$ cat config.mk
export PLATFORM = asap7
export DESIGN_NAME = sort_mem_responder
export DESIGN_NICKNAME = d
export VERILOG_FILES = /design/src/rtl/sort_mem_pkg.sv /design/src/rtl/sort_mem_array.sv /design/src/rtl/sort_mem_responder.sv
export SDC_FILE = /design/constraint.sdc
export NUM_CORES = 1
export LEC_CHECK = 0
export BUFFER_PORTS_ARGS = -buffer_cell BUFx2_ASAP7_75t_R
export CORE_ASPECT_RATIO = 1.5
export CORE_MARGIN = 2
export CORE_UTILIZATION = 45
export CORNER = TC
export DETAILED_ROUTE_END_ITERATION = 8
export GPL_ROUTABILITY_DRIVEN = 0
export PLACE_DENSITY = 0.69
export REMOVE_ABC_BUFFERS = 1
export SLEW_MARGIN = 20
export SYNTH_ARGS = -nofsm -noshare
export SYNTH_HDL_FRONTEND = slang
export SYNTH_SLANG_ARGS = --single-unit
$ cat constraint.sdc
# times in ps, capacitances in fF
create_clock -name clk -period 380 [get_ports clk]
set_clock_uncertainty 15 [all_clocks]
set_input_delay 76 -clock clk [delete_from_list [all_inputs] [get_ports clk]]
set_output_delay 76 -clock clk [all_outputs]
set_load 1 [all_outputs]
$ cat src/rtl/sort_mem_pkg.sv
// Shared definitions for the sort memory responder and the sorter controller:
// response codes, read/write FSM encodings and an address range helper.
package sort_mem_pkg;

    localparam logic RESP_OKAY = 1'b0;
    localparam logic RESP_ERR  = 1'b1;

    typedef enum logic [1:0] {
        R_IDLE = 2'd0,
        R_WAIT = 2'd1,
        R_RESP = 2'd2
    } rd_state_e;

    typedef enum logic [1:0] {
        W_IDLE   = 2'd0,
        W_COMMIT = 2'd1,
        W_RESP   = 2'd2
    } wr_state_e;

    function automatic logic addr_in_range(input logic [31:0] addr, input int depth);
        return addr < $unsigned(depth);
    endfunction

endpackage

$ cat src/rtl/sort_mem_array.sv
// DEPTH x DATA_WDTH register array: one synchronous write port, one
// combinational read port, cleared by the asynchronous reset.
module sort_mem_array
    import sort_mem_pkg::*;
#(
    parameter int ADDR_WDTH = 4,
    parameter int DATA_WDTH = 32,
    parameter int DEPTH     = 16
) (
    input  logic                 clk,
    input  logic                 rst_n,
    input  logic                 wr_en,
    input  logic [ADDR_WDTH-1:0] wr_addr,
    input  logic [DATA_WDTH-1:0] wr_data,
    input  logic [ADDR_WDTH-1:0] rd_addr,
    output logic [DATA_WDTH-1:0] rd_data
);

    logic [DATA_WDTH-1:0] mem_q [DEPTH];

    always_ff @(posedge clk or negedge rst_n) begin
        if (!rst_n) begin
            for (int i = 0; i < DEPTH; i++) begin
                mem_q[i] <= '0;
            end
        end else if (wr_en) begin
            mem_q[wr_addr] <= wr_data;
        end
    end

    // Unimplemented words read as zero so an out-of-range index never reaches the array.
    always_comb begin
        rd_data = '0;
        if (addr_in_range(32'(rd_addr), DEPTH)) begin
            rd_data = mem_q[rd_addr];
        end
    end

endmodule

$ cat src/rtl/sort_mem_responder.sv
// Memory responder for the insertion-sort datapath: independent read and write
// handshake FSMs in front of a word-addressed register array.
module sort_mem_responder
    import sort_mem_pkg::*;
#(
    parameter int ADDR_WDTH = 4,
    parameter int DATA_WDTH = 32,
    parameter int RESP_WDTH = 1,
    parameter int DEPTH     = 16,
    parameter int READ_LAT  = 1
) (
    input  logic                 clk,
    input  logic                 rst_n,
    input  logic                 ar_valid,
    output logic                 ar_ready,
    input  logic [ADDR_WDTH-1:0] ar_address,
    output logic                 r_valid,
    input  logic                 r_ready,
    output logic [DATA_WDTH-1:0] r_data,
    output logic [RESP_WDTH-1:0] r_resp,
    input  logic                 aw_valid,
    output logic                 aw_ready,
    input  logic [ADDR_WDTH-1:0] write_addr,
    input  logic                 w_valid,
    output logic                 w_ready,
    input  logic [DATA_WDTH-1:0] write_data,
    output logic                 b_valid,
    input  logic                 b_ready,
    output logic [RESP_WDTH-1:0] b_resp
);

    rd_state_e            rd_state_q, rd_state_d;
    logic [ADDR_WDTH-1:0] rd_addr_q, rd_addr_d;
    logic [2:0]           rd_cnt_q, rd_cnt_d;
    logic                 ar_ready_q, ar_ready_d;
    logic                 r_valid_q, r_valid_d;
    logic [DATA_WDTH-1:0] r_data_q, r_data_d;
    logic [RESP_WDTH-1:0] r_resp_q, r_resp_d;

    wr_state_e            wr_state_q, wr_state_d;
    logic [ADDR_WDTH-1:0] wr_addr_q, wr_addr_d;
    logic [DATA_WDTH-1:0] wr_data_q, wr_data_d;
    logic                 have_addr_q, have_addr_d;
    logic                 have_data_q, have_data_d;
    logic                 aw_ready_q, aw_ready_d;
    logic                 w_ready_q, w_ready_d;
    logic                 b_valid_q, b_valid_d;
    logic [RESP_WDTH-1:0] b_resp_q, b_resp_d;

    logic                 wr_en;
    logic                 wr_in_range;
    logic                 rd_in_range;
    logic [DATA_WDTH-1:0] arr_rd_data;

    assign rd_in_range = addr_in_range(32'(rd_addr_q), DEPTH);
    assign wr_in_range = addr_in_range(32'(wr_addr_q), DEPTH);

    sort_mem_array #(
        .ADDR_WDTH (ADDR_WDTH),
        .DATA_WDTH (DATA_WDTH),
        .DEPTH     (DEPTH)
    ) u_array (
        .clk     (clk),
        .rst_n   (rst_n),
        .wr_en   (wr_en),
        .wr_addr (wr_addr_q),
        .wr_data (wr_data_q),
        .rd_addr (rd_addr_q),
        .rd_data (arr_rd_data)
    );

    // R_WAIT always spends at least one cycle so that read data lands READ_LAT+1 edges after accept.
    always_comb begin
        rd_state_d = rd_state_q;
        rd_addr_d  = rd_addr_q;
        rd_cnt_d   = rd_cnt_q;
        ar_ready_d = ar_ready_q;
        r_valid_d  = r_valid_q;
        r_data_d   = r_data_q;
        r_resp_d   = r_resp_q;
        case (rd_state_q)
            R_IDLE: begin
                ar_ready_d = 1'b1;
                if (ar_valid && ar_ready_q) begin
                    rd_addr_d  = ar_address;
                    rd_cnt_d   = 3'(READ_LAT);
                    ar_ready_d = 1'b0;
                    rd_state_d = R_WAIT;
                end
            end
            R_WAIT: begin
                if (rd_cnt_q == 3'd0) begin
                    r_data_d   = rd_in_range ? arr_rd_data : '0;
                    r_resp_d   = rd_in_range ? RESP_WDTH'(RESP_OKAY) : RESP_WDTH'(RESP_ERR);
                    r_valid_d  = 1'b1;
                    rd_state_d = R_RESP;
                end else begin
                    rd_cnt_d = rd_cnt_q - 3'd1;
                end
            end
            R_RESP: begin
                if (r_ready) begin
                    r_valid_d  = 1'b0;
                    ar_ready_d = 1'b1;
                    rd_state_d = R_IDLE;
                end
            end
            default: rd_state_d = R_IDLE;
        endcase
    end

    // Address and data may arrive in either order; each ready drops once its half is held.
    always_comb begin
        wr_state_d  = wr_state_q;
        wr_addr_d   = wr_addr_q;
        wr_data_d   = wr_data_q;
        have_addr_d = have_addr_q;
        have_data_d = have_data_q;
        aw_ready_d  = aw_ready_q;
        w_ready_d   = w_ready_q;
        b_valid_d   = b_valid_q;
        b_resp_d    = b_resp_q;
        wr_en       = 1'b0;
        case (wr_state_q)
            W_IDLE: begin
                if (aw_valid && aw_ready_q) begin
                    wr_addr_d   = write_addr;
                    have_addr_d = 1'b1;
                end
                if (w_valid && w_ready_q) begin
                    wr_data_d   = write_data;
                    have_data_d = 1'b1;
                end
                if (have_addr_d && have_data_d) begin
                    have_addr_d = 1'b0;
                    have_data_d = 1'b0;
                    aw_ready_d  = 1'b0;
                    w_ready_d   = 1'b0;
                    wr_state_d  = W_COMMIT;
                end else begin
                    aw_ready_d = !have_addr_d;
                    w_ready_d  = !have_data_d;
                end
            end
            W_COMMIT: begin
                wr_en      = wr_in_range;
                b_resp_d   = wr_in_range ? RESP_WDTH'(RESP_OKAY) : RESP_WDTH'(RESP_ERR);
                wr_state_d = W_RESP;
            end
            W_RESP: begin
                if (b_valid_q && b_ready) begin
                    b_valid_d  = 1'b0;
                    aw_ready_d = 1'b1;
                    w_ready_d  = 1'b1;
                    wr_state_d = W_IDLE;
                end else begin
                    b_valid_d = 1'b1;
                end
            end
            default: wr_state_d = W_IDLE;
        endcase
    end

    always_ff @(posedge clk or negedge rst_n) begin
        if (!rst_n) begin
            rd_state_q  <= R_IDLE;
            rd_addr_q   <= '0;
            rd_cnt_q    <= '0;
            ar_ready_q  <= 1'b0;
            r_valid_q   <= 1'b0;
            r_data_q    <= '0;
            r_resp_q    <= '0;
            wr_state_q  <= W_IDLE;
            wr_addr_q   <= '0;
            wr_data_q   <= '0;
            have_addr_q <= 1'b0;
            have_data_q <= 1'b0;
            aw_ready_q  <= 1'b0;
            w_ready_q   <= 1'b0;
            b_valid_q   <= 1'b0;
            b_resp_q    <= '0;
        end else begin
            rd_state_q  <= rd_state_d;
            rd_addr_q   <= rd_addr_d;
            rd_cnt_q    <= rd_cnt_d;
            ar_ready_q  <= ar_ready_d;
            r_valid_q   <= r_valid_d;
            r_data_q    <= r_data_d;
            r_resp_q    <= r_resp_d;
            wr_state_q  <= wr_state_d;
            wr_addr_q   <= wr_addr_d;
            wr_data_q   <= wr_data_d;
            have_addr_q <= have_addr_d;
            have_data_q <= have_data_d;
            aw_ready_q  <= aw_ready_d;
            w_ready_q   <= w_ready_d;
            b_valid_q   <= b_valid_d;
            b_resp_q    <= b_resp_d;
        end
    end

    assign ar_ready = ar_ready_q;
    assign r_valid  = r_valid_q;
    assign r_data   = r_data_q;
    assign r_resp   = r_resp_q;
    assign aw_ready = aw_ready_q;
    assign w_ready  = w_ready_q;
    assign b_valid  = b_valid_q;
    assign b_resp   = b_resp_q;

endmodule

$ cat asap7_excerpts/config.mk
# Some lines of asap7/config.mk
# A value set with ?= is a default, which the design's own settings replace.
export DONT_USE_CELLS          = *x1p*_ASAP7* *xp*_ASAP7*
export DONT_USE_CELLS          += SDF* ICG*
export IO_PLACER_H             ?= M4
export IO_PLACER_V             ?= M5
export MIN_ROUTING_LAYER       ?= M2
export MIN_CLK_ROUTING_LAYER   ?= M4
export MAX_ROUTING_LAYER       ?= M7
$ cat asap7_excerpts/tech.lef
# Some lines of asap7/lef/asap7_tech_1x_201209.lef
LAYER M1
  TYPE ROUTING ;
  DIRECTION VERTICAL ;
  PITCH 0.036 ;
  WIDTH 0.018 ;
END M1
LAYER M2
  TYPE ROUTING ;
  DIRECTION HORIZONTAL ;
  WIDTH 0.018 ;
  PITCH 0.045 0.036 ;
END M2
LAYER M3
  TYPE ROUTING ;
  DIRECTION VERTICAL ;
  PITCH 0.036 ;
  WIDTH 0.018 ;
END M3
LAYER M4
  TYPE ROUTING ;
  DIRECTION HORIZONTAL ;
  PITCH 0.048 ;
  WIDTH 0.024 ;
END M4
LAYER M5
  TYPE ROUTING ;
  DIRECTION VERTICAL ;
  PITCH 0.048 ;
  WIDTH 0.024 ;
END M5
LAYER M6
  TYPE ROUTING ;
  DIRECTION HORIZONTAL ;
  PITCH 0.064 ;
  WIDTH 0.032 ;
END M6
LAYER M7
  TYPE ROUTING ;
  DIRECTION VERTICAL ;
  PITCH 0.064 ;
  WIDTH 0.032 ;
  TYPE ROUTING ;
  DIRECTION VERTICAL ;
END M7
# Some lines of asap7/lef/asap7sc7p5t_28_R_1x_220121a.lef
SITE asap7sc7p5t
  CLASS CORE ;
  SIZE 0.054 BY 0.270 ;
END asap7sc7p5t
$ cat asap7_excerpts/setRC.tcl
# Some lines of asap7/setRC.tcl
# Resistance in kohm and capacitance in fF, per um of wire. Final timing uses extracted values instead.
set_layer_rc -layer M2 -resistance 4.62311E-02 -capacitance 1.84542E-01
set_layer_rc -layer M3 -resistance 3.63251E-02 -capacitance 1.53955E-01
set_layer_rc -layer M4 -resistance 2.03083E-02 -capacitance 1.89434E-01
set_layer_rc -layer M5 -resistance 1.93005E-02 -capacitance 1.71593E-01
set_layer_rc -layer M6 -resistance 1.18619E-02 -capacitance 1.76146E-01
set_layer_rc -layer M7 -resistance 1.25311E-02 -capacitance 1.47030E-01
set_wire_rc -signal -resistance 3.23151E-02 -capacitance 1.73323E-01
set_wire_rc -clock -resistance 5.13971E-02 -capacitance 1.44549E-01
$ cat asap7_excerpts/cells.lib
/* An excerpt, not the whole library; the values are those that the flow read. It holds, for a
   selection of cell families, the type with the most total area after synthesis of the first run.
   It also covers part of the worst setup path after synthesis of the first run. Delay tables are
   given for some arcs of that path. The other tables are samples, cut to their first index points.
   All files have the units and conditions of the first. Other cells, attributes and tables are
   omitted. */
/* asap7/lib/NLDM/asap7sc7p5t_AO_RVT_TT_nldm_211120.lib.gz */
library (asap7sc7p5t_AO_RVT_TT_nldm_211120) {
  delay_model : table_lookup;
  capacitive_load_unit (1,ff);
  leakage_power_unit : "1pW";
  time_unit : "1ps";
  voltage_unit : "1V";
  input_threshold_pct_fall : 50;
  input_threshold_pct_rise : 50;
  nom_temperature : 25;
  nom_voltage : 0.7;
  output_threshold_pct_fall : 50;
  output_threshold_pct_rise : 50;
  slew_lower_threshold_pct_fall : 10;
  slew_lower_threshold_pct_rise : 10;
  slew_upper_threshold_pct_fall : 90;
  slew_upper_threshold_pct_rise : 90;
  operating_conditions (PVT_0P7V_25C) {
    process : 1;
    temperature : 25;
    voltage : 0.7;
  }
  power_lut_template (power_template_7x7_x1) {
    variable_1 : input_transition_time;
    variable_2 : total_output_net_capacitance;
  }
  cell (AOI21x1_ASAP7_75t_R) {
    area : 0.11664;
    leakage_power () {
      value : 126.959;
    }
    pin (Y) {
      direction : output;
      function : "(!A1 * !B) + (!A2 * !B)";
      internal_power () {
        related_pin : "B";
        when : "(!A1 * !A2)";
        rise_power (power_template_7x7_x1) {
          index_1 ("5, 10, 20");
          index_2 ("0.36, 0.72");
          values ( \
            "0.253657, 0.257604", \
            "0.247912, 0.252821", \
            "0.24765, 0.247589" \
          );
        }
      }
    }
    pin (A1) {
      direction : input;
      capacitance : 1.11252;
      rise_capacitance : 1.09883;
      fall_capacitance : 1.11252;
    }
    pin (A2) {
      direction : input;
      capacitance : 0.963289;
      rise_capacitance : 0.963289;
      fall_capacitance : 0.962465;
    }
    pin (B) {
      direction : input;
      capacitance : 1.13437;
      rise_capacitance : 1.13437;
      fall_capacitance : 1.1324;
    }
  }
}
/* asap7/lib/NLDM/asap7sc7p5t_INVBUF_RVT_TT_nldm_220122.lib.gz */
library (asap7sc7p5t_INVBUF_RVT_TT_nldm_211120) {
  lu_table_template (delay_template_7x7_x1) {
    variable_1 : input_net_transition;
    variable_2 : total_output_net_capacitance;
  }
  cell (BUFx3_ASAP7_75t_R) {
    area : 0.08748;
    pin (Y) {
      direction : output;
      function : "A";
      timing () {
        related_pin : "A";
        timing_sense : positive_unate;
        timing_type : combinational;
        cell_rise (delay_template_7x7_x1) {
          index_1 ("5, 10, 20, 40, 80, 160, 320");
          index_2 ("1.44, 2.88, 5.76, 11.52, 23.04, 46.08, 92.16");
          values ( \
            "15.3359, 17.743, 21.9643, 29.8402, 45.2127, 75.7325, 136.685", \
            "17.108, 19.5031, 23.7218, 31.6066, 46.9681, 77.5072, 138.462", \
            "20.3993, 22.7706, 26.961, 34.7612, 50.1283, 80.6707, 141.619", \
            "25.6271, 28.069, 32.3295, 40.228, 55.5787, 85.9752, 146.954", \
            "32.6833, 35.2581, 39.5581, 47.4627, 62.842, 93.3083, 154.336", \
            "41.9449, 44.8229, 49.3642, 57.2867, 72.6131, 103.187, 164.469", \
            "53.6869, 56.99, 62.0785, 70.2437, 85.4655, 115.86, 176.886" \
          );
        }
      }
    }
    pin (A) {
      direction : input;
      capacitance : 0.62959;
      rise_capacitance : 0.62959;
      fall_capacitance : 0.629566;
    }
  }
}
/* asap7/lib/NLDM/asap7sc7p5t_SEQ_RVT_TT_nldm_220123.lib */
library (asap7sc7p5t_SEQ_RVT_TT_nldm_220123) {
  lu_table_template (delay_template_7x7) {
    variable_1 : input_net_transition;
    variable_2 : total_output_net_capacitance;
  }
  power_lut_template (passive_power_template_7x1) {
    variable_1 : input_transition_time;
  }
  cell (DFFASRHQNx1_ASAP7_75t_R) {
    area : 0.37908;
    leakage_power () {
      value : 288.555;
    }
    pin (QN) {
      direction : output;
      function : "IQN";
      timing () {
        related_pin : "CLK";
        timing_sense : non_unate;
        timing_type : rising_edge;
        cell_fall (delay_template_7x7) {
          index_1 ("5, 10, 20, 40, 80, 160, 320");
          index_2 ("0.72, 1.44, 2.88, 5.76, 11.52, 23.04, 46.08");
          values ( \
            "52.3163, 58.133, 67.2161, 80.6453, 102.26, 141.037, 216.121", \
            "54.0278, 59.8579, 68.9454, 82.3745, 103.994, 142.767, 217.848", \
            "57.3852, 63.2169, 72.3062, 85.7377, 107.359, 146.133, 221.215", \
            "63.0432, 68.8819, 77.9739, 91.4094, 113.046, 151.79, 226.828", \
            "71.2421, 77.1001, 86.1947, 99.6339, 121.274, 160.028, 235.072", \
            "82.509, 88.3227, 97.4044, 110.844, 132.466, 171.227, 246.26", \
            "97.6352, 103.419, 112.47, 125.896, 147.549, 186.348, 261.403" \
          );
        }
      }
    }
    pin (CLK) {
      direction : input;
      capacitance : 0.462899;
      rise_capacitance : 0.462899;
      fall_capacitance : 0.461096;
      internal_power () {
        when : "(!D * !RESETN * !SETN * !QN)";
        rise_power (passive_power_template_7x1) {
          index_1 ("5, 10");
          values ( \
            "0.267014, 0.264108" \
          );
        }
      }
    }
    pin (D) {
      direction : input;
      capacitance : 0.561679;
      rise_capacitance : 0.561679;
      fall_capacitance : 0.558755;
    }
    pin (RESETN) {
      direction : input;
      capacitance : 0.73979;
      rise_capacitance : 0.73979;
      fall_capacitance : 0.737324;
    }
    pin (SETN) {
      direction : input;
      capacitance : 1.07945;
      rise_capacitance : 1.07724;
      fall_capacitance : 1.07945;
    }
    ff (IQN,IQNN) {
      clear : "!SETN";
      clocked_on : "CLK";
      next_state : "!D";
      preset : "!RESETN";
    }
  }
}
/* asap7/lib/NLDM/asap7sc7p5t_SIMPLE_RVT_TT_nldm_211120.lib.gz */
library (asap7sc7p5t_SIMPLE_RVT_TT_nldm_211120) {
  cell (AND3x1_ASAP7_75t_R) {
    area : 0.08748;
    leakage_power () {
      value : 100.76;
    }
    pin (Y) {
      direction : output;
      function : "(A * B * C)";
    }
    pin (A) {
      direction : input;
      capacitance : 0.589755;
      rise_capacitance : 0.589102;
      fall_capacitance : 0.589755;
    }
    pin (B) {
      direction : input;
      capacitance : 0.553015;
      rise_capacitance : 0.553015;
      fall_capacitance : 0.541101;
    }
    pin (C) {
      direction : input;
      capacitance : 0.55229;
      rise_capacitance : 0.55229;
      fall_capacitance : 0.539277;
    }
  }
  cell (NAND2x1_ASAP7_75t_R) {
    area : 0.08748;
    leakage_power () {
      value : 91.2355;
    }
    pin (Y) {
      direction : output;
      function : "(!A) + (!B)";
    }
    pin (A) {
      direction : input;
      capacitance : 0.990183;
      rise_capacitance : 0.990183;
      fall_capacitance : 0.953971;
    }
    pin (B) {
      direction : input;
      capacitance : 0.990331;
      rise_capacitance : 0.988843;
      fall_capacitance : 0.990331;
    }
  }
}
; ---- Word level (Yosys, flattened, before mapping)
; Index checks and enable logic that the tools add are counted.
[totals]
ff_bits = 598
inputBits = 47
out_inout_bits = 39
wordCells = 106
[classes]
addsub = 1
order_cmp = 3
n_eq_ne = 10
mux = 35
bitwise = 2
n_reduce_logical = 25
[ops]
columns = cell, n
row1 = $bwmux 512, 1
row2 = $bmux 32 s4, 1
row3 = $demux 32 s4, 1
row4 = $mux 32, 3
row5 = $mux 1, 15
row6 = $reduce_and 2->1, 7
row7 = $ne 2x2->1 const B, 6
row8 = $pmux 2 s3, 2
row9 = $ge 5x5->1 const B, 2
row10 = $mux 2, 5
row11 = $not 4->5, 2
row12 = $reduce_and 3->1, 3
row13 = $pmux 1 s2, 4
row14 = $reduce_bool 2->1, 4
row15 = $logic_and 1x1->1, 6
row16 = $mux 3, 2
row17 = $pmux 3 s2, 1
row18 = $lt 5x1->1 const B, 1
row19 = $eq 2x1->1 const B, 2
row20 = $eq 2x2->1 const B, 2
row21 = $logic_not 2->1, 2
row22 = $logic_not 3->1, 1
row23 = $sub 3x1->3 const B, 1
row24 = $logic_not 1->1, 2

; ---- Logic depth before layout (Yosys ltp)
; Gate-level depths: netlist of the first run.
[depth]
depth_word = 6
ltp_mapped = 8
depth_no_buf = 5

; ---- Cells and area by module
; Synthesis of the first run repeated with hierarchy kept, for this count alone.
[unflattened]
hier_cells = 3050
area_unflattened_um2 = 446.454
[modules_own_cells]
columns = mod, n_inst, cells_each, area_per_inst_um2, seq_area_each_um2
row1 = sort_mem_array, 1, 2674, 389.782, 194.089
row2 = sort_mem_responder, 1, 376, 56.672, 32.601

; ---- Least setup slack after synthesis of the first run
; OpenSTA, ideal clock, no wires.
[synth_path]
path_kind = register -> register
start = register wr_addr_q[2]
end = register u_array.mem_q[256] in the netlist's numbering
setup_time_ps = 18.8
arrival_ps = 250.6
required_time_ps = 346.2
setup_slack_ps = 95.6
stages_incl_launch_ff = 7
path_buffers = 2
synth_period_minus_slack_ps = 284.4
cell_sequence = DFFASRHQNx1 > INVx1 > AND2x4 > AND5x1 > BUFx3 > BUFx3 > OA21x2
[synth_between]
elab_chain_cells = 6
word_cells_on_any_way = 7
classes_between = 2 x order compare / 3 x mux / 1 x bitwise / 1 x reduce/logical
[synth_lines]
columns = element, line_no
row1 = "start, declared", sort_mem_responder.sv:41  ; logic [ADDR_WDTH-1:0] wr_addr_q, wr_addr_d;
row2 = "start signal, assigned", sort_mem_responder.sv:191  ; wr_addr_q <= wr_addr_d;
row3 = $not 4->5 (not written as such) *, sort_mem_array.sv:27  ; mem_q[wr_addr] <= wr_data;
row4 = $ge 5x5->1 (not written as such) / $lt 5x1->1 (equally long branches), sort_mem_array.sv:27
row5 = $logic_and 1x1->1 (not written as such), sort_mem_array.sv:27
row6 = $mux 32 (not written as such), sort_mem_array.sv:27
row7 = $demux 32 s4 *, sort_mem_array.sv:27
row8 = $bwmux 512 *, sort_mem_array.sv:27
row9 = "end signal, assigned by index", sort_mem_array.sv:27
row10 = "end, declared", sort_mem_array.sv:19  ; logic [DATA_WDTH-1:0] mem_q [DEPTH];
; Mark *: on every way between the ends. The rest lies on a longest branch, timed or not.
; A chain may end at the register's enable or synchronous reset.

; ---- Worst setup path after layout of the first run
[layout_path]
start = register rd_addr_q[0]
end = register r_data_q[16] (netlist: r_data[16])
[layout_between]
elab_chain_cells = 4
[layout_lines]
columns = element, line_no
row1 = "start, declared", sort_mem_responder.sv:33  ; logic [ADDR_WDTH-1:0] rd_addr_q, rd_addr_d;
row2 = "start signal, assigned", sort_mem_responder.sv:184  ; rd_addr_q <= rd_addr_d;
row3 = $not 4->5 (not written as such), sort_mem_array.sv:35  ; rd_data = mem_q[rd_addr];
row4 = $bmux 32 s4, sort_mem_array.sv:35
row5 = $mux 32 (not written as such) (2 in series), sort_mem_array.sv:35
row6 = "end signal, assigned", sort_mem_responder.sv:188  ; r_data_q <= r_data_d;
row7 = "end, declared", sort_mem_responder.sv:37  ; logic [DATA_WDTH-1:0] r_data_q, r_data_d;
; No other way between the ends. The select of a mux whose other input is x is not followed.

; ---- The excerpt's cells in the synthesized netlist of the first run
[synth_cell_usage]
columns = lib_cell, n, area_um2
row1 = DFFASRHQNx1, 598, 226.690
row2 = AOI21x1, 377, 43.973
row3 = NAND2x1, 406, 35.517
row4 = AND3x1, 378, 33.067
row5 = BUFx3, 34, 2.974
row6 = types not in the excerpt (24), 1209, 106.507
row7 = all cells, 3002, 448.729

; ---- Slew, load and delay along the worst setup path after synthesis of the first run
; OpenSTA, ideal clock, no wires.
[synth_launch]
path_kind = register -> register
launch_clk_at_ps = 0.0
[synth_path_arcs]
columns = lib_cell, pins, edges, input_slew_ps, output_load_fF, arc_delay_ps, out_arrival_ps
row1 = DFFASRHQNx1, CLK to QN, rise to fall, 0.0, 4.14, 71.4, 71.4
row2 = INVx1, A to Y, fall to rise, 46.1, 1.54, 22.4, 93.8
row3 = AND2x4, B to Y, rise to rise, 25.7, 5.61, 28.2, 121.9
row4 = AND5x1, E to Y, rise to rise, 18.2, 0.63, 42.0, 163.9
row5 = BUFx3, A to Y, rise to rise, 16.1, 7.45, 28.0, 191.9
row6 = BUFx3, A to Y, rise to rise, 25.9, 9.08, 33.1, 224.9
row7 = OA21x2, A2 to Y, rise to rise, 30.7, 0.56, 25.7, 250.6
[synth_path_end]
arrival_ps = 250.6
required_time_ps = 346.2
setup_slack_ps = 95.6

==> run summary, run 1 <==
The cell area reported after detailed placement was 476 µm²; the power share of the combinational group was 39.9%. The initial utilization of the core area, before any placement, comes to 45.5%. For this block, wires on M2 add up to 3.62 mm.

For the maximum number of pins on one net before global-route repair, the log shows 103. The clock network accounts for 15.5% of the total power. In the synthesized netlist the async set-or-reset flop fraction comes to 100%. In this run the post-CTS setup repair buffer count came out at 0. The number of warnings printed during yosys synthesis came out at 1. For this design the static power due to leakage is 0.336 µW.

Cell chosen for the clock root: BUFx8_ASAP7_75t_R. The number of clock buffers inserted by TritonCTS is 30. For this run, the post-layout net count is 3644.

The worst reg2reg path endpoint is r_data[16]. In this run, the number of DRC markers left after iteration 0 of detailed routing was 788. The post-synth design cell area came out at 449 µm². The total power divided by cell area came out at 17100 nW/µm².

The post-synthesis compound-gate area fraction came out at 22.0%. The via count of the first global-routing pass was 26700. The worst setup path is of the reg2reg kind.

Adder and majority cell fraction of the synthesized area: 0%. Data arrives at the worst endpoint at 430 ps. The number of remaining DRC errors came out at 0. The worst flop-to-flop path startpoint is rd_addr_q[0]. The final instance area came out at 495 µm². In this run the power spent charging and discharging nets is 3320 µW. The share of the clock period used by the worst path after layout was 92.7%; the overall die area was 1270 µm². Setup repair after global routing left no endpoint under its margin. The run gives 3002 as the number of standard cells after synthesis. The repair_antennas step left the layout with diodes totalling 0. After floorplanning, the core was sized to cover 985 µm². The number of buffer cells added on primary ports works out to 83.

For the antenna violation net count after detailed routing, the log shows 0. Portion of the post-synthesis area used by sequential elements: 50.5%. The horizontal die dimension works out to 29.8 µm.

TritonCTS built the clock tree. By area, the combinational part of the netlist is dominated by compound AO/OA/AOI/OAI gates. The fraction of power spent switching nets was 39.3%; the synthesized-area fraction occupied by and/or/nand/nor cells was 18.3%. The startpoint of the worst setup timing path was rd_addr_q[0]. The wire-length estimate of the detail-placed layout is 6.41 mm. The maximum vdd drop came out at 0.00544 V. The H-tree depth is 1. Post-cts gate resize count: 0. Measured against its own limit, the worst slew margin works out to 22.0%.

The tools report the total power as 8450 µW. For the count of placed standard cells in the final layout, fillers left out, the log shows 3975. The site row count was 142. Clock-pin slew on the worst setup and hold paths: 22 ps. The total M3 wirelength after detailed routing was 5.63 mm; the count of maximum capacitance violations was 0. The worst hold path was traced through 4 stages.

Each instance of the synthesized netlist takes up on average 0.149 µm². The synthesized design contains 598 register bits. The final layout contains routed wiring with a total length of 10.7 mm. The CTS sink count was 598. The startpoint identified for the worst hold timing path is write_data[11].

The number of vias per cell was 7.85. The run finished with clean final reports. The final number of hold-violating endpoints is 0, and the critical-path maximum fanout is 64. The pin slew with the least headroom to its limit was 250 ps; the setup slack of the worst register-to-register path was 28 ps. The area growth from synthesis to layout is 10.4%.

The placed cell count is 3832, and the worst-case reg-to-reg path depth is 5. The min-delay analysis places its worst path in the category in2reg. At the later pin of the worst-skew pair, clock insertion delay measures 107 ps.

The wire length per cell works out to 2.70 µm. The tools report the category of the worst setup path launch point as a flop. The I/O pin total is 86, and the detailed-router iteration count before antenna repair is 4.

Global routing consumed, over all layers together, 9.89% of the routing resources. Based on the critical path, the design can be clocked at up to 2.84 GHz. Most frequently used flop master after synthesis: DFFASRHQNx1_ASAP7_75t_R. Leaving out fill and tap cells, the most frequent cells in the layout are DFFASRHQNx1_ASAP7_75t_R, TIEHIx1_ASAP7_75t_R, NAND2x1_ASAP7_75t_R, AND3x1_ASAP7_75t_R, AOI21x1_ASAP7_75t_R. STA classifies the critical path endpoint as a flop. Data on the critical path is required at its endpoint by 458 ps. Cells with a size suffix above 1 make up 21.6% of the layout. Of the total synthesized cell area, the portion taken by XOR and XNOR cells is 0%.

Height of the die: 42.7 µm. Subtracting the final worst setup slack from the clock period gives 352 ps. The number of endpoints failing setup at the final stage was 0; the wire length on M4 was 1.33 mm. The internal power contribution is 5130 µW, and the number of hold buffers added after CTS is 87.

The tools report the via count as 31200. The first global-routing pass estimated 16.1 mm of wire. The final number of max-transition violations is 0, and the residual overflow from global routing is 0. Maximum clock insertion buffer count: 3. For hold timing, the worst endpoint is wr_data_q[11]. The number of library cell types mapped by synthesis was 29; the number of fillers in the final layout was 5112.

The tools report the part of the total power dissipated in sequential elements as 44.6%.
==> registers in the layout, summed over array words and instances (netlist names), 2 cells and up <==
signal and cells:
wr_addr_q 4, u_array.mem_q 512, wr_state_q 2, rd_state_q 2
rd_cnt_q 3, rd_addr_q 4, wr_data_q 32, r_data 32
==> kinds of logic after synthesis <==
family / count (synthesis)
and+or+nand+nor: 918
AOI/OAI and AO/OA: 860
buffers and inverters: 624
DFF: 598
other: 2
==> area by class of cell <==
| type | instances | area [µm²] | area share, % |
|---|---|---|---|
| clock buffer | 50 | 12.1 | 2.45 |
| multi-input combinational | 1778 | 181 | 36.5 |
| clock inverter | 4 | 0.452 | 0.0912 |
| tie | 600 | 26.2 | 5.30 |
| sequential | 598 | 227 | 45.8 |
| tap | 356 | 10.4 | 2.10 |
| inverter | 313 | 13.7 | 2.77 |
| timing repair buffer | 276 | 25.2 | 5.08 |
==> critical path, cell delays in order (launching register included) <==
cell,delay (ps)
DFFASRHQNx1_ASAP7_75t_R,77
BUFx3_ASAP7_75t_R,34
AND2x4_ASAP7_75t_R,58
OA211x2_ASAP7_75t_R,69
OR4x1_ASAP7_75t_R,36
OA222x2_ASAP7_75t_R,32
==> synth_stat cells (all sizes together) (5+ instances only) <==
library cell	number	area [µm²]
AND2	12	1.28
AND3	378	33.1
AND4	7	0.714
AO21	50	4.37
AOI21	377	44.0
BUF	311	27.6
DFFASRHQN	598	227
INV	313	13.7
NAND2	406	35.5
NOR2	40	3.73
OA21	141	14.4
OA211	257	30.0
OA222	32	5.60
OR3	5	0.437
OR4	66	6.74
==> power by group through the flow <==
| stage | Sequential [µW] | Clock [µW] | Combinational (µW) |
|---|---|---|---|
| 2_1_floorplan | 3720 | 0 | 2300 |
| 3_3_place_gp | 3800 | 0 | 3300 |
| 3_5_place_dp | 3810 | 0 | 3330 |
| 4_1_cts | 3770 | 1320 | 3360 |
| 5_1_grt | 3820 | 1370 | 3530 |
| 6_report | 3770 | 1310 | 3370 |
==> worst max path at each step <==
stage	to	cells after the start	slack, ps
floorplan	r_data[30]	3	-1591
global placement	r_data[1]	5	47
detailed placement	r_data[20]	5	47
CTS	r_data[30]	5	37
global route	r_data[1]	5	22
finish	r_data[16]	5	28
==> per-stage QoR <==
step	TNS (ps)	hold slack (ps)	setup slack, ps	utilization, %
detailed placement	0	41.9	46.5	48.3
global route	0	0.178	22.3	50.3
finish	0	6.82	27.9	50.3
floorplan	-209759	39.8	-1591	-
global placement	0	42.3	47.2	48.3
CTS	0	0.240	37.0	50.3
==> metal layers <==
layer	up-vias	GRT usage (%)	share of wire (%)
M7	-	0	0
M6	0	0	0.0093
M5	4	1.20	1.5
M4	142	1.64	12
M3	2169	21.6	52
M2	18200	23.5	34
M1	10700	-	-
No activity file was read; power rests on OpenSTA's default activity.
==> run 2, diff against run 1 <==
- CORE_UTILIZATION: 45 -> 30
- PLACE_DENSITY: 0.69 -> 0.53
==> run 2 against run 1 <==
Largest cell class unchanged. Hold slack improved by 7.9 ps. Critical endpoint is now r_data[13]. Final area is 1.4% higher. First-iteration DRC count is 11% lower.
==> run summary, run 2 (synthesis gave the netlist of run 1 again) <==
The run finished with clean final reports. Core area: 1480 µm² (+50%). In this run the critical register-to-register path is captured at r_data[13]. Via count: 31300 (+0.35%).

The tools report the internal power contribution as 5390 µW (+5.2%). Accumulated negative setup slack: 0 ps (unchanged). The global-route usage over all layers is 7.60% (-2.3 points), and the detailed-router iteration count before antenna repair is 4 (unchanged).

The end point of the most critical hold path is ar_ready. The achievable frequency is 2.76 GHz (-2.8%), and the wire length per cell is 2.96 µm (+9.4%). The number of remaining DRC errors was 0 (unchanged).

The proportion of layout cells with a drive suffix above 1 is 21.6% (+0.022 points). For the number of endpoints failing setup at the final stage, the log shows 0 (unchanged). The worst setup path is of the reg2reg kind. Minimum clock period after layout: 362 ps (+9.96 ps). Pin slew with the least headroom to its limit: 218 ps (-31.7 ps).

The worst hold path begins at r_ready. The H-tree depth came out at 1 (unchanged). Total power divided by cell area: 17500 nW/µm² (+2.6%). The logs give 80 (-8.0%) for the number of hold buffers added after CTS and 91 ps (-15 ps) for the clock latency on the worst-skew pair. Ranked by flip-flop count, first place goes to u_array.mem_q. The run gives 7.20 mm (+12%) as the detailed-placement wirelength estimate. The residual overflow from global routing is 0 (unchanged), and the fraction of the core area covered by cells at the end of the flow is 34.0% (-16 points).

The pre-CTS setup slack came out at 48.1 ps (+1.55 ps). Worst-case reg-to-reg path depth: 6 (+1). The static leakage was 0.345 µW (+2.7%). The run gives 98 (-4.9%) as the maximum number of pins on one net before global-route repair. The worst setup path is captured at a flop. The I/O pin total was 86 (unchanged). For the cell area reported after detailed placement, the log shows 480 µm² (+0.76%). In this run the top signal layer used is M5. In the layout the commonest cells are DFFASRHQNx1_ASAP7_75t_R, TIEHIx1_ASAP7_75t_R, NAND2x1_ASAP7_75t_R, AND3x1_ASAP7_75t_R, AOI21x1_ASAP7_75t_R.

The final antenna diode count is 0 (unchanged). The share of the clock period used by the worst path after layout was 95.3% (+2.6 points). The tools report the initial core utilization as 30.3% (-15 points).

The part of the power in the clock network came out at 18.2% (+2.7 points). The number of buffer cells added on primary ports is 83 (unchanged), and the total M3 wirelength after detailed routing is 6.27 mm (+11%). The maximum vdd drop came out at 0.00652 V (+20%). The count of maximum capacitance violations came out at 0 (unchanged).

The final number of hold-violating endpoints came out at 0 (unchanged). The logs give 18.0 ps (-9.96 ps) for the post-layout worst setup margin and 851 µm (-36%) for the wire length on M4. The number of vias per cell is 7.72 (-1.7%). The number of fillers in the final layout was 7120 (+39%). The number of cells on the worst hold path was 4 (unchanged).

TritonCTS built the clock tree. Routed length on M2: 4.68 mm (+29%). Compared with the post-synthesis result, the final layout area differs by 11.9%. For the total net switching power, the log shows 3390 µW (+2.2%).

The data arrival time of the critical path is 415 ps (-15 ps). The routed wire length was 12.0 mm (+12%); the fraction of power spent switching nets was 38.6% (-0.68 points). The tools report the CTS sink count as 598 (unchanged). The tools report the cell chosen for the clock root as BUFx16f_ASAP7_75t_R. Clock-pin slew on the worst setup and hold paths: 18 ps (-4 ps).

For the maximum clock insertion buffer count, the log shows 3 (unchanged). The count of buffers added by post-CTS timing repair for setup is 0 (unchanged). The worst register-to-register path begins at rd_addr_q[1].

The site row count came out at 174 (+23%). For the final number of max-transition violations, the log shows 0 (unchanged). The logs give 27100 (+1.5%) for the via count of the first global-routing pass and 1830 µm² (+44%) for the overall die area. The final instance area was 502 µm² (+1.4%); the final-stage net count was 3643 (-0.027%). The horizontal die dimension came out at 35.6 µm (+19%). For the headroom to the max-slew limit, the log shows 31.9% (+9.9 points). Setup repair after global routing left no endpoint under its margin. The post-cts gate resize count is 0 (unchanged), and the flip-flop count of the largest register after layout is 512 (unchanged). Global-route wire length before repair: 17.4 mm (+8.4%). The worst path required time came out at 433 ps (-25 ps). The part of the total power dissipated in sequential elements is 43.0% (-1.6 points). The critical-path maximum fanout is 50 (-22%), and the number of clock buffers inserted by TritonCTS is 30 (unchanged). The worst setup path is launched from a flop.

The worst hold path belongs to the class in2reg. The height of the die is 51.4 µm (+20%), and the setup slack of the worst register-to-register path is 18 ps (-10 ps). The DRC violation total after the first TritonRoute iteration was 703 (-11%); the antenna violation net count after detailed routing was 0 (unchanged). The power share of the combinational group is 38.8% (-1.1 points). The most critical setup path has its startpoint at rd_addr_q[1].
[run 2: changes by cell type in the layout (fill, tap and decap cells not counted), moves of 3 or more]
cell                 before  now
INVx5_ASAP7_75t_R         0    3
BUFx8_ASAP7_75t_R        11    7
BUFx16f_ASAP7_75t_R      28    3
INVx3_ASAP7_75t_R         3    7
BUFx6f_ASAP7_75t_R       39   43
BUFx24_ASAP7_75t_R        1   29
INVx4_ASAP7_75t_R         1    4
BUFx10_ASAP7_75t_R       11   15
BUFx2_ASAP7_75t_R       179  163
[run 2: stage by stage]
stage	total power [µW]	cells	hold WS, ps
floorplan	6030	3289	39.8
global placement	7200	3920	42.4
detailed placement	7230	3920	42.9
CTS	8820	4056	1.89
global route	9100	4056	9.77
finish	8790	4056	14.8
[run 2: power groups by stage]
stage / clock network (µW) / registers [µW] / logic [µW]
after floorplan: 0 / 3720 / 2300
after global placement: 0 / 3820 / 3380
after detailed placement: 0 / 3830 / 3400
after CTS: 1610 / 3780 / 3420
after global routing: 1660 / 3840 / 3600
final: 1600 / 3780 / 3410
[run 2: how the worst max path moves through the flow]
stage                          to
2_1_floorplan          r_data[30]
3_3_place_gp   u_array.mem_q[129]
3_5_place_dp           r_data[12]
4_1_cts                 r_data[1]
5_1_grt                 r_data[5]
6_report               r_data[13]
[run 2: critical path, cell delays in order, from the launching register on]
cell and delay [ps]:
DFFASRHQNx1_ASAP7_75t_R 68, BUFx10_ASAP7_75t_R 34, BUFx10_ASAP7_75t_R 50, NAND2x1_ASAP7_75t_R 32, OA211x2_ASAP7_75t_R 30, OR4x1_ASAP7_75t_R 17, OA222x2_ASAP7_75t_R 33
[run 2: cell type report]
cell class	instances	area [µm²]	share of cell area [%]
tap	436	12.7	2.53
clock inverter	13	1.09	0.218
multi-input combinational	1778	181	36.0
inverter	313	13.7	2.73
tie	600	26.2	5.23
clock buffer	43	15.4	3.06
sequential	598	227	45.1
timing repair buffer	275	25.8	5.14
[run 2: per-layer routing]
metal,vias to the layer above,global-route usage [%]
M5,0,1.01
M4,109,0.917
M1,10700,-
M6,0,0
M7,-,0
M2,19000,18.1
M3,1478,16.6
==> run 3, diff against run 2 <==
--- a/config.mk
+++ b/config.mk
@@ -11,4 +11,5 @@
 export CORE_UTILIZATION = 30
 export CORNER = TC
+export CTS_CLUSTER_DIAMETER = 5
 export DETAILED_ROUTE_END_ITERATION = 8
 export GPL_ROUTABILITY_DRIVEN = 0
==> constraint.sdc (replaced) <==
# times in ps, capacitances in fF
create_clock -name clk -period 380 [get_ports clk]
set_clock_uncertainty 15 [all_clocks]
set_input_delay 19 -clock clk [delete_from_list [all_inputs] [get_ports clk]]
set_output_delay 19 -clock clk [all_outputs]
set_load 1 [all_outputs]
==> run 3 against run 2 <==
Sequential power is essentially flat. Via count is 2.6% higher. Global-route usage increased by 0.31 points. First-iteration DRC count grew 13%. Total power rose by 19%. Combinational power rose by 4%. Wire length up 2.8%. Register-to-register slack better by 12 ps. Count of clock-buffer cells in the layout rose by 43. Sequential cell count unchanged. Critical path type unchanged.
==> run summary, run 3 (synthesis gave the netlist of run 1 again) <==
The tools report the cell chosen for the clock root as BUFx16f_ASAP7_75t_R. For the routed wire length, the log shows 12.3 mm (+2.8%). The logs give 0 (unchanged) for the count of buffers added by post-CTS timing repair for setup and 4 (unchanged) for the detailed-router iteration count before antenna repair. The setup slack of the worst register-to-register path was 29 ps (+12 ps). The most critical setup path has its startpoint at rd_addr_q[0].

The run gives 0.0107 V (+65%) as the maximum vdd drop. The logs give 1830 µm² (unchanged) for the overall die area and 29.7% (+12 points) for the part of the power in the clock network. The global-route usage over all layers is 7.91% (+0.31 points), and the fraction of power spent switching nets is 36.0% (-2.6 points).

The number of remaining DRC errors is 0 (unchanged), and the pin slew with the least headroom to its limit is 240 ps (+21.8 ps). The worst reg2reg path endpoint is r_data[20]. STA classifies the critical path endpoint as a flop.

Site row count: 174 (unchanged). The share of the clock period used by the worst path after layout is 92.2% (-3.0 points). The post-cts gate resize count is 0 (unchanged). The static leakage came out at 0.393 µW (+14%).

The data arrival time of the critical path is 414 ps (about the same), and the clock latency on the worst-skew pair is 92 ps (about the same). The clock-pin slew on the worst setup and hold paths works out to 14 ps (-4 ps). For the I/O pin total, the log shows 86 (unchanged). The library cells used most frequently in the layout, excluding fill and tap cells, are DFFASRHQNx1_ASAP7_75t_R, TIEHIx1_ASAP7_75t_R, NAND2x1_ASAP7_75t_R, AND3x1_ASAP7_75t_R, AOI21x1_ASAP7_75t_R. The part of the total power dissipated in sequential elements came out at 36.4% (-6.6 points). Total net switching power: 3760 µW (+11%).

The tools report the final number of hold-violating endpoints as 0 (unchanged). Via count: 32100 (+2.6%). The residual overflow from global routing was 0 (unchanged); the number of clock buffers inserted by TritonCTS was 71 (+140%). The critical-path maximum fanout is 64 (+28%), and the final-stage net count is 3813 (+4.7%).

The wire length per cell is 2.89 µm (-2.1%), and the final number of max-transition violations is 0 (unchanged). The tools report the global-route wire length before repair as 17.9 mm (+2.9%). The critical path in this run is classified as reg2reg. The achievable frequency is 2.85 GHz (+3.3%). The run finished with clean final reports.

The minimum clock period after layout works out to 351 ps (-11.5 ps). The headroom to the max-slew limit was 25.1% (-6.8 points); the antenna violation net count after detailed routing was 0 (unchanged). The proportion of layout cells with a drive suffix above 1 was 25.8% (+4.2 points); the final antenna diode count was 0 (unchanged). H-tree depth: 3 (+2). For the number of endpoints failing setup at the final stage, the log shows 0 (unchanged). The worst hold slack after final layout came out at 3.55 ps (-11.2 ps).

The worst-case reg-to-reg path depth is 6 (unchanged). The logs give 794 (+13%) for the DRC violation total after the first TritonRoute iteration and 7086 (-0.48%) for the number of fillers in the final layout. The count of maximum capacitance violations is 0 (unchanged), and the horizontal die dimension is 35.6 µm (unchanged). The most flop-heavy register is u_array.mem_q. The maximum clock insertion buffer count was 3 (unchanged); the total power divided by cell area was 19400 nW/µm² (+11%). TritonCTS built the clock tree. The height of the die is 51.4 µm (unchanged), and the flip-flop count of the largest register after layout is 512 (unchanged). For the fraction of the core area covered by cells at the end of the flow, the log shows 36.4% (+2.5 points).

The path class of the tightest hold or removal check is in2async. In this run the critical register-to-register path is launched from rd_addr_q[0]. For the worst path required time, the log shows 444 ps (+11 ps). Power share of the combinational group: 33.9% (-4.9 points). The initial core utilization came out at 30.3% (unchanged). The logs give 1480 µm² (unchanged) for the core area and 6680 µW (+24%) for the internal power contribution. The tools report the detailed-placement wirelength estimate as 6.95 mm (-3.5%). The maximum number of pins on one net before global-route repair is 156 (+59%), and the layout-stage area growth over the synthesis result is 20.1%. Setup repair after global routing left no endpoint under its margin.

The CTS sink count was 598 (unchanged). The tools report the number of hold buffers added after CTS as 221 (+180%). The tools report the category of the worst setup path launch point as a flop.

Via count of the first global-routing pass: 28100 (+3.5%). The number of vias per cell works out to 7.54 (-2.3%). Number of buffer cells added on primary ports: 83 (unchanged).
-- run 3: cell types whose count changed in the layout (fill, tap and decap cells not counted), sizes merged --
cell     before  now
BUF         318  490
INV         326  343
CKINVDC       0   16
-- run 3: stage by stage --
stage	power, µW	TNS (ps)	std cells	setup WS [ps]	instance area (µm²)
after floorplan	6030	-209759	3289	-1591	447
after detailed placement	7260	0	3906	43.5	480
final	10400	0	4261	29.5	539
after global routing	10800	0	4261	21.6	539
after CTS	10500	0	4259	35.7	538
after global placement	7230	0	3906	47.4	480
-- run 3: cell type report --
cell class / count / area (µm²) / share of cell area, %
multi-input combinational: 1778 / 181 / 33.5
clock buffer: 86 / 33.8 / 6.27
sequential: 598 / 227 / 42.1
clock inverter: 46 / 8.60 / 1.60
inverter: 313 / 13.7 / 2.55
timing repair buffer: 404 / 36.5 / 6.77
tie: 600 / 26.2 / 4.87
tap: 436 / 12.7 / 2.36
-- run 3: power groups by stage --
stage	registers [µW]	logic [µW]	clock network, µW
after floorplan	3720	2300	0
after global placement	3820	3410	0
after detailed placement	3830	3430	0
after CTS	3800	3550	3120
after global routing	3860	3730	3190
final	3800	3540	3100
-- run 3: how the worst max path moves through the flow --
stage,end
6_report,r_data[20]
5_1_grt,u_array.mem_q[349]
4_1_cts,u_array.mem_q[346]
3_5_place_dp,u_array.mem_q[269]
3_3_place_gp,u_array.mem_q[257]
2_1_floorplan,r_data[30]
-- run 3: routing by layer --
metal	global-route usage, %	share of wire, %	wire length, µm	up-vias
M1	-	-	-	11100
M2	17.9	37	4500	19100
M3	17.3	53	6530	1716
M4	1.44	8.6	1060	161
M5	1.57	1.9	240	0
M6	0	0	0	0
M7	0	0	0	-
-- run 3: worst max-delay path, cell delays in order, from the launching register on --
cell and delay, ps:
DFFASRHQNx1_ASAP7_75t_R 83, BUFx3_ASAP7_75t_R 31, NOR2x2_ASAP7_75t_R 11, BUFx10_ASAP7_75t_R 39
OA211x2_ASAP7_75t_R 64, OR4x1_ASAP7_75t_R 37, OA222x2_ASAP7_75t_R 32
